### src/rtl/double_dabble_bin2bcd_control.sv
// Sequencing FSM for the double-dabble BIN->BCD datapath: load, per-digit add-3, shift,
// latch and a held result handshake, with shadow counters cross-checking the datapath flags.
package double_dabble_bin2bcd_pkg;
  function automatic int get_num_digits(input longint unsigned value);
    int n;
    longint unsigned v;
    n = 0;
    v = value;
    while (v != 0) begin
      n++;
      v = v / 10;
    end
    return n;
  endfunction
endpackage

module double_dabble_bin2bcd_control #(
  parameter int WIDTH       = 4,
  parameter int NUM_DIGITS  = double_dabble_bin2bcd_pkg::get_num_digits(64'd1 << WIDTH),
  parameter bit CHECK_PARAM = 1'b1
) (
  input  logic clk,
  input  logic rst_n,
  input  logic start,
  output logic start_ready,
  input  logic abort,
  output logic out_valid,
  input  logic out_ready,
  output logic error,
  input  logic loops_done,
  input  logic digits_done,
  output logic en_input_reg,
  output logic rst_bcd_reg_n,
  output logic loop_count_rst_n,
  output logic digit_index_rst_n,
  output logic bcd_add,
  output logic digit_index_en,
  output logic shift_bin,
  output logic shift_bcd,
  output logic loop_count_en,
  output logic done
);

  if (CHECK_PARAM && (WIDTH < 1 || NUM_DIGITS < 1)) begin : g_param_check
    $fatal(1, "double_dabble_bin2bcd_control: WIDTH and NUM_DIGITS must be >= 1");
  end

  localparam int LW = (WIDTH > 1) ? $clog2(WIDTH) : 1;
  localparam int DW = (NUM_DIGITS > 1) ? $clog2(NUM_DIGITS) : 1;
  localparam logic [LW-1:0] LOOP_LAST = LW'(WIDTH - 1);
  localparam logic [DW-1:0] DIG_LAST  = DW'(NUM_DIGITS - 1);

  typedef enum logic [5:0] {
    S_IDLE  = 6'b000001,
    S_LOAD  = 6'b000010,
    S_ADD   = 6'b000100,
    S_SHIFT = 6'b001000,
    S_DONE  = 6'b010000,
    S_VALID = 6'b100000
  } state_e;

  localparam int unsigned I_IDLE  = 0;
  localparam int unsigned I_LOAD  = 1;
  localparam int unsigned I_ADD   = 2;
  localparam int unsigned I_SHIFT = 3;
  localparam int unsigned I_DONE  = 4;
  localparam int unsigned I_VALID = 5;

  state_e          state_q, state_d;
  logic            error_q, error_d;
  logic [LW-1:0]   loop_q, loop_d;
  logic [DW-1:0]   dig_q, dig_d;
  logic            dig_last, loop_last;

  assign dig_last  = (dig_q == DIG_LAST);
  assign loop_last = (loop_q == LOOP_LAST);

  always_ff @(posedge clk or negedge rst_n) begin
    if (!rst_n) begin
      state_q <= S_IDLE;
      error_q <= 1'b0;
      loop_q  <= '0;
      dig_q   <= '0;
    end else begin
      state_q <= state_d;
      error_q <= error_d;
      loop_q  <= loop_d;
      dig_q   <= dig_d;
    end
  end

  // A phase ends on either the datapath flag or the shadow count, so a faulty flag cannot hang the FSM.
  always_comb begin
    state_d = state_q;
    error_d = error_q;
    loop_d  = loop_q;
    dig_d   = dig_q;
    case (state_q)
      S_IDLE: begin
        if (start) state_d = S_LOAD;
      end
      S_LOAD: begin
        loop_d  = '0;
        dig_d   = '0;
        state_d = S_ADD;
      end
      S_ADD: begin
        if (digits_done || dig_last) begin
          dig_d   = '0;
          state_d = S_SHIFT;
          if (digits_done != dig_last) error_d = 1'b1;
        end else begin
          dig_d = dig_q + 1'b1;
        end
      end
      S_SHIFT: begin
        loop_d = loop_q + 1'b1;
        if (loops_done != loop_last) error_d = 1'b1;
        state_d = (loops_done || loop_last) ? S_DONE : S_ADD;
      end
      S_DONE:  state_d = S_VALID;
      S_VALID: begin
        if (out_ready) state_d = S_IDLE;
      end
      default: state_d = S_IDLE;
    endcase
    if (abort) state_d = S_IDLE;
  end

  assign start_ready       = state_q[I_IDLE];
  assign en_input_reg      = start & start_ready;
  // Datapath resets come straight off the LOAD flop so they cannot glitch.
  assign rst_bcd_reg_n     = ~state_q[I_LOAD];
  assign loop_count_rst_n  = ~state_q[I_LOAD];
  assign digit_index_rst_n = ~state_q[I_LOAD];
  assign bcd_add           = state_q[I_ADD];
  assign digit_index_en    = state_q[I_ADD];
  assign shift_bin         = state_q[I_SHIFT];
  assign shift_bcd         = state_q[I_SHIFT];
  assign loop_count_en     = state_q[I_SHIFT];
  assign done              = state_q[I_DONE] & ~abort;
  assign out_valid         = state_q[I_VALID];
  assign error             = error_q;

endmodule

### config.mk
export PLATFORM = ihp-sg13g2
export DESIGN_NAME = double_dabble_bin2bcd_control
export DESIGN_NICKNAME = d
export VERILOG_FILES = /design/src/rtl/double_dabble_bin2bcd_control.sv
export SDC_FILE = /design/constraint.sdc
export NUM_CORES = 1
export LEC_CHECK = 0
export ABC_AREA = 1
export BUFFER_PORTS_ARGS = -buffer_cell sg13g2_buf_2
export CAP_MARGIN = 20
export CORE_AREA = 22 22 85 88
export DETAILED_ROUTE_END_ITERATION = 12
export DIE_AREA = 0 0 107 110
export GPL_TIMING_DRIVEN = 0
export PLACE_DENSITY = 0.46
export SLEW_MARGIN = 0
export SYNTH_ARGS = -nofsm -noshare
export SYNTH_HDL_FRONTEND = slang
export SYNTH_SLANG_ARGS = --single-unit
### constraint.sdc
create_clock -name clk -period 1.86 [get_ports clk]
set_input_delay 0.279 -clock clk [delete_from_list [all_inputs] [get_ports clk]]
set_output_delay 0.279 -clock clk [all_outputs]
set_load 0.03 [all_outputs]
# [After elaboration in Yosys (flattened, before gate mapping)]
# Index checks and enable logic that the tools add are counted.
[totals] output_inout_bits=13 register_bits=10 inputBits=7 word_cells=45
[op_classes] n_eq_ne=15 n_addsub=2 mux=13 reduce_logical=7 n_bitwise=4
[ops] cell="6-bit one-hot mux with 6 select lines" n=1
[ops] cell="6-bit 2-to-1 mux" n=4
[ops] cell="3-bit != test, second input constant" n=3
[ops] cell="6-bit by 1-bit == test with 1-bit output, second input constant" n=1
[ops] cell="6-bit by 2-bit == test with 1-bit output, second input constant" n=1
[ops] cell="6-bit by 3-bit == test with 1-bit output, second input constant" n=1
[ops] cell="6-bit by 4-bit == test with 1-bit output, second input constant" n=1
[ops] cell="6-bit by 5-bit == test with 1-bit output, second input constant" n=1
[ops] cell="6-bit == test, second input constant" n=1
[ops] cell="2-bit != test, second input constant" n=3
[ops] cell="2-bit nonzero test" n=3
[ops] cell="5-bit 2-to-1 mux" n=1
[ops] cell="1-bit 2-to-1 mux" n=4
[ops] cell="1-bit one-hot mux with 2 select lines" n=2
[ops] cell="2-bit one-hot mux with 2 select lines" n=1
[ops] cell="4-bit AND reduction" n=1
[ops] cell="3-bit AND reduction" n=1
[ops] cell="2-bit by 1-bit adder with 2-bit output, second input constant" n=1
[ops] cell="1-bit bitwise AND" n=2
[ops] cell="2-bit == test, second input constant" n=1
[ops] cell="1-bit logical OR" n=2
[ops] cell="1-bit != test" n=2
[ops] cell="1-bit NOT" n=2
[ops] cell="1-bit adder, second input constant" n=1

# [Depth between registers and ports, before layout]
# Gate-level depths: netlist (run 1).
[depth] depth_word=5 ltp_mapped=10 ltp_nobuf=10

# [Worst setup path after synthesis (run 1)]
# OpenSTA, ideal clock, no wires.
[synth_timing] kind="input port to flip-flop" start="input abort" end="register state_q[0]" arrival_ps=810 setup_ps=118 path_buffers=0 path_stages=5 slack_ps=932 t_required_ps=1742 cell_sequence="nor2_1 nand4_1 nand2_1 nand2_1 nand2_1"
[synth_between] elab_chain_cells=2 elab_cells_between_ends=5 classes_between="eq/ne: 3; mux: 1; reduce/logical: 1"
[synth_rtl] item="start, declared" line="26" rtl="input logic abort,"
[synth_rtl] item="3-bit != test (no source line)"
[synth_rtl] item="3-bit AND reduction (no source line)"
[synth_rtl] item="end signal, assigned" line="85" rtl="state_q <= state_d;"
[synth_rtl] item="end, declared" line="69" rtl="state_e state_q, state_d;"
# Several ways; a longest one is shown, not always the timed one.
# A chain may end at the register's enable or synchronous reset.

# [Worst setup path after layout (run 1)]
[layout_timing] start="register state_q[0]" end="register state_q[0]"
[layout_between] elab_chain_cells=3 elab_cells_between_ends=12 classes_between="eq/ne: 9; mux: 2; reduce/logical: 1"
[layout_rtl] item="6-bit == test (tied with other cells)" line="98" rtl="case (state_q)"
[layout_rtl] item="6-bit one-hot mux with 6 select lines / 3-bit != test (equally long branches)"
[layout_rtl] item="6-bit 2-to-1 mux / 3-bit AND reduction (equally long branches)"
# Several ways; a longest one is shown, not always the timed one.

==> implementation parameters, run 1 <==
Parameter                              Value

Timing
  Transition time at the pin with the least slew margin    232.9 ps
  Setup Skew    6.480 ps
  Post-route fraction of the period consumed by the critical path    54.09%
  Peak clock frequency supported by timing    around 1000 MHz
  Setup ws final    854.0 ps
  Relative slew slack    90.71%
  Count of endpoints failing setup in the final report    0
  Pins over their fanout limit    0
  Unrepaired setup endpoints after global routing    no
  Sum of negative setup slack    0 ps
  Hold Fails Final Rpt    0
  Min cycle time layout    1006 ps
  Smallest hold slack    ~280 ps
  Slew Limit Fails    0

Critical path
  Endpoint class of the critical path    register
  Worst Reg2Reg Path Length in Cells    8
  Crit Path Category    register to register
  Slowest CP cell    sg13g2_dfrbpq_1
  Max Fanout on Critical Path    5
  CP cell instances    inv_4 > nor2_2 > nand2_2 > nor2b_2 > nand2_2 > nand2_2 > nand3_1 > nand2_1
  Data required time of the critical path    1910 ps
  Cell seen most often among critical-path stages    sg13g2_nand2_2
  Arrival @ worst endpoint    1060 ps
  Type of origin of the critical path    register
  Largest stage delay, worst path    roughly 260 ps

Global route
  Sum of overflow across all layers after global routing    0
  Global router's overall resource usage    2.795%
  Largest net degree at the start of global routing    9
  Global-route wire length before repair    between 3 and 4 mm
  Antenna violations before repair    0
  Number of global-route vias before repair    514

Synthesis
  Most instantiated library cell after synthesis    sg13g2_nand2_1
  Distinct cell type count after synthesis    19
  Cells after synthesis    a little under 80
  Warnings, synthesis    1
  Synth top cells by count    12 x sg13g2_nand2_1, 10 x sg13g2_dfrbpq_1, 9 x sg13g2_inv_1, 9 x sg13g2_nor2_1
  Post-synthesis sequential area ratio    a little under half
  Post-Syn Nets    86
  Top cells by area, synth    sg13g2_dfrbpq_1 46%, sg13g2_nand2_1 8.1%, sg13g2_nor2_1 6.1%
  Mapped Avg Cell Area    between 10 and 15 um2
  Top flip-flop cell by instance count after synthesis    sg13g2_dfrbpq_1
  Netlist Area Pre-Place    0.001070 mm2
  Synthesized flop and latch total    10
  Share of the synthesized area in the top cell type    45.76%
  Cell type contributing the most total cell area after synthesis    sg13g2_dfrbpq_1

Clock tree
  Total of hold buffers inserted after clock tree synthesis    0
  Root Buffer    sg13g2_buf_2
  Clock slew at reported path FFs    70 ps
  CTS Buf Count    3
  Post-CTS sizing    0
  Clock tree from TritonCTS    done
  H-tree depth    1
  Clock buffer depth    2
  Sink Count    10
  Post-CTS repair timing setup buffer count    0
  Skew-Pair Late Insertion Delay    160 ps

Layout
  Total of fill cells in the finished design    slightly below 300
  Area Growth Syn to Fin    19.32%
  Final #Nets    111
  Layout cell share with drive strength beyond 1    32.35%
  Antenna Cells    0

Power
  Power density relative to cell area    508.3 mW/mm2
  Worst vdd rail ir drop    a little under 2 mV
  Leakage Power    173.6 nW

Floorplanning
  Effective utilization at floorplan    a little over a quarter
  I/O pin cnt    20
  Tapcell count    0
  Vert. Die Dim    110 um
  Die span in x    107 um
  Placeable core region    0.004041 mm2
  FP Rows    17
  Die Outline Area    about 0.012 mm2

Routing
  Sum of routed wire length over all layers    2.175 mm
  Post-route DRC violation count    0
  First drt pass iteration count    2
  Ratio of routed vias to standard cells    4.931
  Via total after detailed routing    503
  First DRT Iteration DRCs    41
  Average routed wire per standard cell    21.32 um
  Antenna Violating Nets Remaining    0

Placed design
  Number of buffers inserted by port buffering    19
  Post-detailed-placement half-perimeter wirelength    1.775 mm
  Final RePlAce weighted congestion    0.4552
  Worst slack after detailed placement    892.2 ps

Hold path
  Number of cells on the worst hold path    2
  Path type of the worst min-delay path    input pin to register

Status
  Run status    finished, final reports clean

Flow run
  Number of max-cap violations    0
-- cell type report --
cell class	instances	area (um2)	share of cell area, %
Buffer	5	36.29	2.841
Clock buffer	3	27.22	2.131
Inverter	10	59.88	4.687
Multi-Input combinational cell	54	484.4	37.93
Sequential cell	10	489.9	38.35
Timing Repair Buffer	20	179.6	14.06
-- metrics by stage --
stage	instance area, um2	std cells	util (%)	power (mW)
2_1_floorplan	1071	79	-	0.5107
3_3_place_gp	1243	98	30.76	0.5782
3_5_place_dp	1250	99	30.94	0.5790
4_1_cts	1277	102	31.61	0.6570
5_1_grt	1277	102	31.61	0.6883
6_report	1277	102	31.61	0.6492
-- cell usage in the layout, fill, tap and decap left out --
cell / netlist / layout
sg13g2_a21oi_1: 3 / 3
sg13g2_nor2b_2: 1 / 1
sg13g2_nor4_1: 1 / 1
sg13g2_nand2b_1: 3 / 3
sg13g2_nand3_1: 4 / 4
sg13g2_xor2_1: 1 / 1
sg13g2_nand2_1: 12 / 12
sg13g2_a21o_1: 1 / 1
sg13g2_nor3_1: 3 / 3
sg13g2_nand4_1: 1 / 1
sg13g2_inv_4: 1 / 1
sg13g2_nand2_2: 5 / 5
sg13g2_inv_1: 9 / 9
sg13g2_nor2_2: 4 / 4
sg13g2_o21ai_1: 2 / 2
sg13g2_dfrbpq_1: 10 / 10
sg13g2_buf_1: 5 / 6
sg13g2_nor2_1: 9 / 9
sg13g2_nor2b_1: 4 / 4
sg13g2_buf_2: 0 / 22
-- flip-flops by register name, summed over array words and instances (netlist names) --
register  flops
error         1
dig_last      1
loop_q        2
state_q       6
-- final timing paths --
path	from	to	slack, ps
max in group asynchronous	rst_n	loop_q[1]	1260
min in group asynchronous	rst_n	state_q[5]	300
hold reg to reg	loop_q[0]	loop_q[0]	310
setup reg to reg	state_q[0]	state_q[0]	850
hold / removal	abort	state_q[4]	280
setup / recovery	state_q[0]	state_q[0]	850
-- routing by layer --
| metal | routed length, um | global-route usage [%] | share of wire [%] |
|---|---|---|---|
| Metal5 | 0 | 0 | 0 |
| Metal4 | 34 | 0 | 1.6 |
| Metal3 | 832 | 3.885 | 38 |
| Metal2 | 1308 | 7.721 | 60 |
-- power breakdown --
part           internal, mW  total [mW]  switching (mW)
logic                0.0774       0.203           0.126
registers             0.342       0.366          0.0240
clock network        0.0322      0.0798          0.0474
total                 0.452       0.649           0.197
-- critical path, delay by kind of cell, from the launching register on --
family / cells / cell delay (ps)
simple gates: 7 / 580
flops: 1 / 260
buf+inv: 1 / 40
-- cell families (layout without fill, tap and decap cells) --
kind of cell / Yosys count / count (layout) / share of synthesized area [%]
XOR/XNOR: 1 / 1 / 1.356
AO/OA/AOI/OAI: 6 / 6 / 5.424
flip-flops: 10 / 10 / 45.76
buffers and inverters: 15 / 38 / 8.983
AND/OR/NAND/NOR: 47 / 47 / 38.47
No activity file was read; power rests on OpenSTA's default activity.
==> inputs of run 2 (changes only) <==
==> constraint.sdc (replaced) <==
create_clock -name clk -period 1 [get_ports clk]
set_input_delay 0.15 -clock clk [delete_from_list [all_inputs] [get_ports clk]]
set_output_delay 0.15 -clock clk [all_outputs]
set_load 0.03 [all_outputs]
==> implementation parameters, run 2 (synthesis gave the netlist of run 1 again) <==
Parameter                              Value

Status
  Run status    finished, final reports clean

Global route
  Largest net degree at the start of global routing    9 (unchanged)
  Global router's overall resource usage    2.795% (unchanged)
  Number of global-route vias before repair    514 (unchanged)
  Sum of overflow across all layers after global routing    0 (unchanged)
  Global-route wire length before repair    3.391 mm (unchanged)
  Antenna violations before repair    0 (unchanged)

Layout
  Final #Nets    122 (+9.9%)
  Core Util, Final    33.81% (+2.2 points)
  Most used cells in the layout excluding fill and tap cells    22 x sg13g2_buf_2, 17 x sg13g2_buf_1, 12 x sg13g2_nand2_1, 9 x sg13g2_inv_1, 9 x sg13g2_nor2_1
  Area Growth Syn to Fin    27.63%
  Register with the most flip-flops    state_q
  Antenna Cells    0 (unchanged)
  Most frequent standard cell in the layout excluding fill and tap cells    sg13g2_buf_2
  Max reg flops    6 (unchanged)
  Biggest registers after layout    state_q: 6 flops, loop_q: 2 flops
  Layout cell share with drive strength beyond 1    33.63% (+1.3 points)

Timing
  Transition time at the pin with the least slew margin    234.7 ps (+1.744 ps)
  Pins over their fanout limit    0 (unchanged)
  Min cycle time layout    942.0 ps (-64.03 ps)
  Peak clock frequency supported by timing    1062 MHz (+6.8%)
  Hold Fails Final Rpt    0 (unchanged)
  Count of endpoints failing setup in the final report    0 (unchanged)
  Slew Limit Fails    0 (unchanged)
  Setup Skew    6.318 ps (-0.1625 ps)
  Unrepaired setup endpoints after global routing    yes
  Post-route fraction of the period consumed by the critical path    94.20% (+40 points)
  Relative slew slack    90.64% (about the same)

Power
  Net switching fraction of the power    30.34% (-0.037 points)
  Power density relative to cell area    912.9 mW/mm2 (+80%)
  Proportion of power drawn by flip-flops and latches    55.0% (-1.4 points)
  Clock network fraction of design power    11.8% (-0.5 points)
  Worst vdd rail ir drop    3.487 mV (+76%)
  Switching pwr    0.3784 mW (+92%)
  Final Power    1.247 mW (+92%)
  Leakage Power    167.3 nW (-3.7%)
  Combinational group share of total power    33.2% (+1.9 points)
  Internal power summed over all cells    0.8686 mW (+92%)

Clock tree
  Clock tree from TritonCTS    done
  H-tree depth    1 (unchanged)
  Clock buffer depth    2 (unchanged)
  Sink Count    10 (unchanged)
  Total of hold buffers inserted after clock tree synthesis    0 (unchanged)
  Skew-Pair Late Insertion Delay    160 ps (about the same)
  Clock slew at reported path FFs    60 ps (about the same)
  CTS Buf Count    3 (unchanged)
  Root Buffer    sg13g2_buf_2

Critical path
  CP cell instances    buf_1 > nor2_1 > inv_1 > nor3_1 > nor2_1 > nand2_2 > buf_1 > nor3_1
  R2R Path Start    state_q[0]
  FF-to-FF setup slack    60 ps (-800 ps)
  Slowest CP cell    sg13g2_dfrbpq_2
  Largest stage delay, worst path    230 ps (-30 ps)
  Endpoint class of the critical path    register
  Crit Path Category    register to register
  Reg2reg end    state_q[3]
  Type of origin of the critical path    register
  Worst Reg2Reg Path Length in Cells    8 (unchanged)
  Data required time of the critical path    1040 ps (-870 ps)
  Max Fanout on Critical Path    5 (unchanged)
  Arrival @ worst endpoint    980 ps (-80 ps)

Hold path
  Launch point of the worst hold path    abort
  Number of cells on the worst hold path    2 (unchanged)
  Destination of the worst hold path    state_q[2]
  Path type of the worst min-delay path    input pin to register

Routing
  Sum of routed wire length over all layers    2.357 mm (+8.4%)
  Routed length on Metal2    1.390 mm (+6.3%)
  Ratio of routed vias to standard cells    4.912 (-0.40%)
  Antenna Violating Nets Remaining    0 (unchanged)
  Routed wire length on Metal4    80 um (+140%)
  First drt pass iteration count    6 (+4)
  Amount of wire on Metal3 after detailed routing    885 um (+6.4%)
  Via total after detailed routing    555 (+10%)
  Post-route DRC violation count    0 (unchanged)
  Average routed wire per standard cell    20.86 um (-2.2%)
  First DRT Iteration DRCs    48 (+17%)

Placed design
  Post-detailed-placement half-perimeter wirelength    1.775 mm (unchanged)
  Final RePlAce weighted congestion    0.4552 (unchanged)
  Number of buffers inserted by port buffering    19 (unchanged)

Floorplanning
  FP Rows    17 (unchanged)
  Effective utilization at floorplan    26.49% (unchanged)
  Die span in x    107 um (unchanged)
  I/O pin cnt    20 (unchanged)
  Tapcell count    0 (unchanged)
  Placeable core region    0.004041 mm2 (unchanged)
  Die Outline Area    0.01177 mm2 (unchanged)
  Vert. Die Dim    110 um (unchanged)

Flow run
  Number of max-cap violations    0 (unchanged)
## run 2: changes by cell type in the layout (fill, tap and decap cells not counted), sizes merged
cell	change
buf	+11
## run 2: worst max-delay path by stage
stage / cells after the start / end / slack (ps) / from
2_1_floorplan: 7 / state_q[0] / 90 / state_q[2]
3_3_place_gp: 9 / state_q[0] / 40 / state_q[0]
3_5_place_dp: 8 / state_q[0] / 30 / state_q[0]
4_1_cts: 8 / state_q[0] / 2 / state_q[0]
5_1_grt: 8 / state_q[3] / -60 / state_q[0]
6_report: 8 / state_q[3] / 60 / state_q[0]
## run 2: cell type report
class	instances	area, um2
Fill cell	298	2674
Sequential cell	10	499.0
Multi-Input combinational cell	54	484.4
Timing Repair Buffer	31	259.5
Inverter	10	59.88
Buffer	5	36.29
Clock buffer	3	27.22
## run 2: metal layers
layer	up-vias	global-route usage, %	share of wire, %
Metal5	-	0	0
Metal4	0	0	3.4
Metal3	14	3.885	38
Metal2	218	7.721	59
Metal1	323	-	-
## run 2: worst max-delay path, delay by kind of cell, from the launching register on
family	cells	cell delay [ps]
and+or+nand+nor	5	360
DFF	1	230
buffers and inverters	3	220
## run 2: timing repair
| item | in CTS | in global routing |
|---|---|---|
| setup endpoints to repair | 0 | 5 |
| resized for setup | 0 | 5 |
| setup buffers | 0 | 11 |
## run 2: through the flow
step	std cells	instance area [um2]	setup WS [ps]	TNS (ps)	hold WS, ps
after floorplan	79	1071	89.30	0	202.7
after detailed placement	99	1250	32.21	0	297.4
final	113	1366	58.01	0	150.6
after CTS	102	1277	1.933	0	144.2
after global routing	113	1366	-61.46	-90.09	142.3
after global placement	98	1243	42.32	0	291.4
## run 2: power groups by stage
stage          Sequential (mW)  Combinational, mW  Clock [mW]
2_1_floorplan            0.702              0.247           0
3_3_place_gp             0.693              0.382           0
3_5_place_dp             0.695              0.382           0
4_1_cts                  0.684              0.385       0.153
5_1_grt                  0.695              0.455       0.172
6_report                 0.686              0.414       0.147
==> inputs of run 3 (changes only) <==
--- a/config.mk
+++ b/config.mk
@@ -8,11 +8,11 @@
 export ABC_AREA = 1
 export BUFFER_PORTS_ARGS = -buffer_cell sg13g2_buf_2
 export CAP_MARGIN = 20
-export CORE_AREA = 22 22 85 88
+export CORE_AREA = 20 20 83 86
 export DETAILED_ROUTE_END_ITERATION = 12
-export DIE_AREA = 0 0 107 110
+export DIE_AREA = 0 0 103 106
 export GPL_TIMING_DRIVEN = 0
-export PLACE_DENSITY = 0.46
+export PLACE_DENSITY = 0.48
 export SLEW_MARGIN = 0
 export SYNTH_ARGS = -nofsm -noshare
 export SYNTH_HDL_FRONTEND = slang
==> constraint.sdc (replaced) <==
create_clock -name clk -period 0.85 [get_ports clk]
set_input_delay 0.1275 -clock clk [delete_from_list [all_inputs] [get_ports clk]]
set_output_delay 0.1275 -clock clk [all_outputs]
set_load 0.03 [all_outputs]
==> implementation parameters, run 3 (synthesis gave the netlist of run 1 again) <==
Parameter                              Value

Status
  Run status    complete, but fails checks
  Failing checks    setup timing

Critical path
  CP cell instances    inv_4 > nor2_2 > nand2_2 > nor2_2 > buf_2 > buf_1 > nand3_1 > o21ai_1
  Slowest CP cell    sg13g2_dfrbpq_2
  Endpoint class of the critical path    register
  Data required time of the critical path    880 ps (-160 ps)
  Cell family contributing the most delay on the critical path    simple AND/OR/NAND/NOR gates
  Largest stage delay, worst path    220 ps (about the same)
  Arrival @ worst endpoint    940 ps (-40 ps)
  Number of buffers and inverters on the critical path    3 (unchanged)
  Type of origin of the critical path    register
  Cell seen most often among critical-path stages    sg13g2_nor2_2
  Crit Path Category    register to register
  Max Fanout on Critical Path    3 (-2)

Placed design
  Number of buffers inserted by port buffering    19 (unchanged)
  Final RePlAce weighted congestion    0.4961 (+9.0%)
  Post-detailed-placement half-perimeter wirelength    1.794 mm (+1.1%)

Routing
  Ratio of routed vias to standard cells    5.036 (+2.5%)
  Via total after detailed routing    564 (+1.6%)
  Post-route DRC violation count    0 (unchanged)
  First DRT Iteration DRCs    25 (-48%)
  Sum of routed wire length over all layers    2.272 mm (-3.6%)
  Average routed wire per standard cell    20.29 um (-2.7%)
  Antenna Violating Nets Remaining    0 (unchanged)
  First drt pass iteration count    4 (-2)

Timing
  Post-route fraction of the period consumed by the critical path    107.0% (+13 points)
  Sum of negative setup slack    -261.1 ps (-261.1 ps)
  Transition time at the pin with the least slew margin    243.4 ps (+8.767 ps)
  Relative slew slack    90.29% (-0.35 points)
  Hold Fails Final Rpt    0 (unchanged)
  Peak clock frequency supported by timing    1099 MHz (+3.5%)
  Setup Skew    2.522 ps (-3.796 ps)
  Slew Limit Fails    0 (unchanged)
  Count of endpoints failing setup in the final report    8 (+8)
  Setup ws final    -59.87 ps (-117.9 ps)
  Smallest hold slack    133.0 ps (-17.56 ps)
  Pins over their fanout limit    0 (unchanged)
  Unrepaired setup endpoints after global routing    yes
  Min cycle time layout    909.9 ps (-32.12 ps)

Flow run
  Number of max-cap violations    0 (unchanged)

Floorplanning
  Vert. Die Dim    106 um (-3.6%)
  Placeable core region    0.003774 mm2 (-6.6%)
  Die Outline Area    0.01092 mm2 (-7.2%)
  FP Rows    16 (-1)
  Tapcell count    0 (unchanged)
  Effective utilization at floorplan    28.37% (+1.9 points)
  Die span in x    103 um (-3.7%)
  I/O pin cnt    20 (unchanged)

Global route
  Antenna violations before repair    0 (unchanged)
  Global-route wire length before repair    3.276 mm (-3.4%)
  Largest net degree at the start of global routing    9 (unchanged)
  Sum of overflow across all layers after global routing    0 (unchanged)
  Global router's overall resource usage    2.851% (+0.057 points)
  Number of global-route vias before repair    517 (+0.58%)

Layout
  Most frequent standard cell in the layout excluding fill and tap cells    sg13g2_buf_2
  Area Growth Syn to Fin    30.85%
  Layout cell share with drive strength beyond 1    45.54% (+12 points)
  Biggest registers after layout    state_q: 6 flops, loop_q: 2 flops
  Register with the most flip-flops    state_q
  Final #Nets    121 (-0.82%)
  Core Util, Final    37.12% (+3.3 points)
  Most used cells in the layout excluding fill and tap cells    25 x sg13g2_buf_2, 13 x sg13g2_buf_1, 11 x sg13g2_nor2_2, 11 x sg13g2_nand2_1, 8 x sg13g2_inv_1
  Total of fill cells in the finished design    259 (-13%)
  Antenna Cells    0 (unchanged)
  Max reg flops    6 (unchanged)

Clock tree
  Total of hold buffers inserted after clock tree synthesis    0 (unchanged)
  CTS Buf Count    3 (unchanged)
  Clock slew at reported path FFs    60 ps (about the same)
  Clock buffer depth    2 (unchanged)
  H-tree depth    1 (unchanged)
  Sink Count    10 (unchanged)
  Skew-Pair Late Insertion Delay    160 ps (about the same)
  Clock tree from TritonCTS    done
  Root Buffer    sg13g2_buf_2

Hold path
  Path type of the worst min-delay path    input pin to register

Power
  Final Power    1.478 mW (+19%)
  Power density relative to cell area    1055 mW/mm2 (+16%)
  Worst vdd rail ir drop    5.150 mV (+48%)
  Leakage Power    152.4 nW (-8.9%)
[run 3: worst reg2reg max path, stage delays in order, from the launching register on]
cell,delay [ps]
sg13g2_dfrbpq_2,220
sg13g2_inv_4,30
sg13g2_nor2_2,80
sg13g2_nand2_2,70
sg13g2_nor2_2,90
sg13g2_buf_2,110
sg13g2_buf_1,70
sg13g2_nand3_1,70
sg13g2_o21ai_1,50
[run 3: layout make-up]
class / instances / area (um2) / area share, %
Buffer: 5 / 36.29 / 2.591
Sequential cell: 10 / 499.0 / 35.62
Timing Repair Buffer: 30 / 257.6 / 18.39
Clock buffer: 3 / 27.22 / 1.943
Inverter: 10 / 61.69 / 4.404
Multi-Input combinational cell: 54 / 518.9 / 37.05
[run 3: power breakdown]
part | internal, mW | switching (mW)
clock network | 0.0704 | 0.100
logic | 0.207 | 0.296
registers | 0.757 | 0.0470
total | 1.03 | 0.444
[run 3: stage by stage]
| step | cell area, um2 | cells | worst slack, ps |
|---|---|---|---|
| after floorplan | 1081 | 79 | 9.667 |
| after global placement | 1254 | 98 | -71.34 |
| after detailed placement | 1261 | 99 | -85.81 |
| after CTS | 1315 | 105 | -55.13 |
| after global routing | 1401 | 112 | -146.9 |
| final | 1401 | 112 | -59.87 |
[run 3: final timing paths]
kind | startpoint | end | slack, ps | cells past startpoint
worst min-delay path | abort | state_q[4] | 130 | 2
worst max register to register | state_q[0] | loop_q[1] | -60 | 8
worst min register to register | error | error | 330 | 2
max in group asynchronous | rst_n | error | 390 | 2
min in group asynchronous | rst_n | state_q[5] | 150 | 1
worst max-delay path | state_q[0] | loop_q[1] | -60 | 8
[run 3: timing repair]
action	CTS	global route
gates cloned	0	0
pin swaps	3	5
resized for setup	2	10
endpoints found under the setup margin	6	10
setup buffers	3	7
[run 3: per-layer routing]
layer   vias up  part of all wire [%]  routed length [um]  global-route usage [%]
Metal1      317                     -                   -                       -
Metal2      238                    53                1193                   6.989
Metal3        9                    46                1049                   4.740
Metal4        0                   1.3                  29                       0
Metal5        -                     0                   0                       0
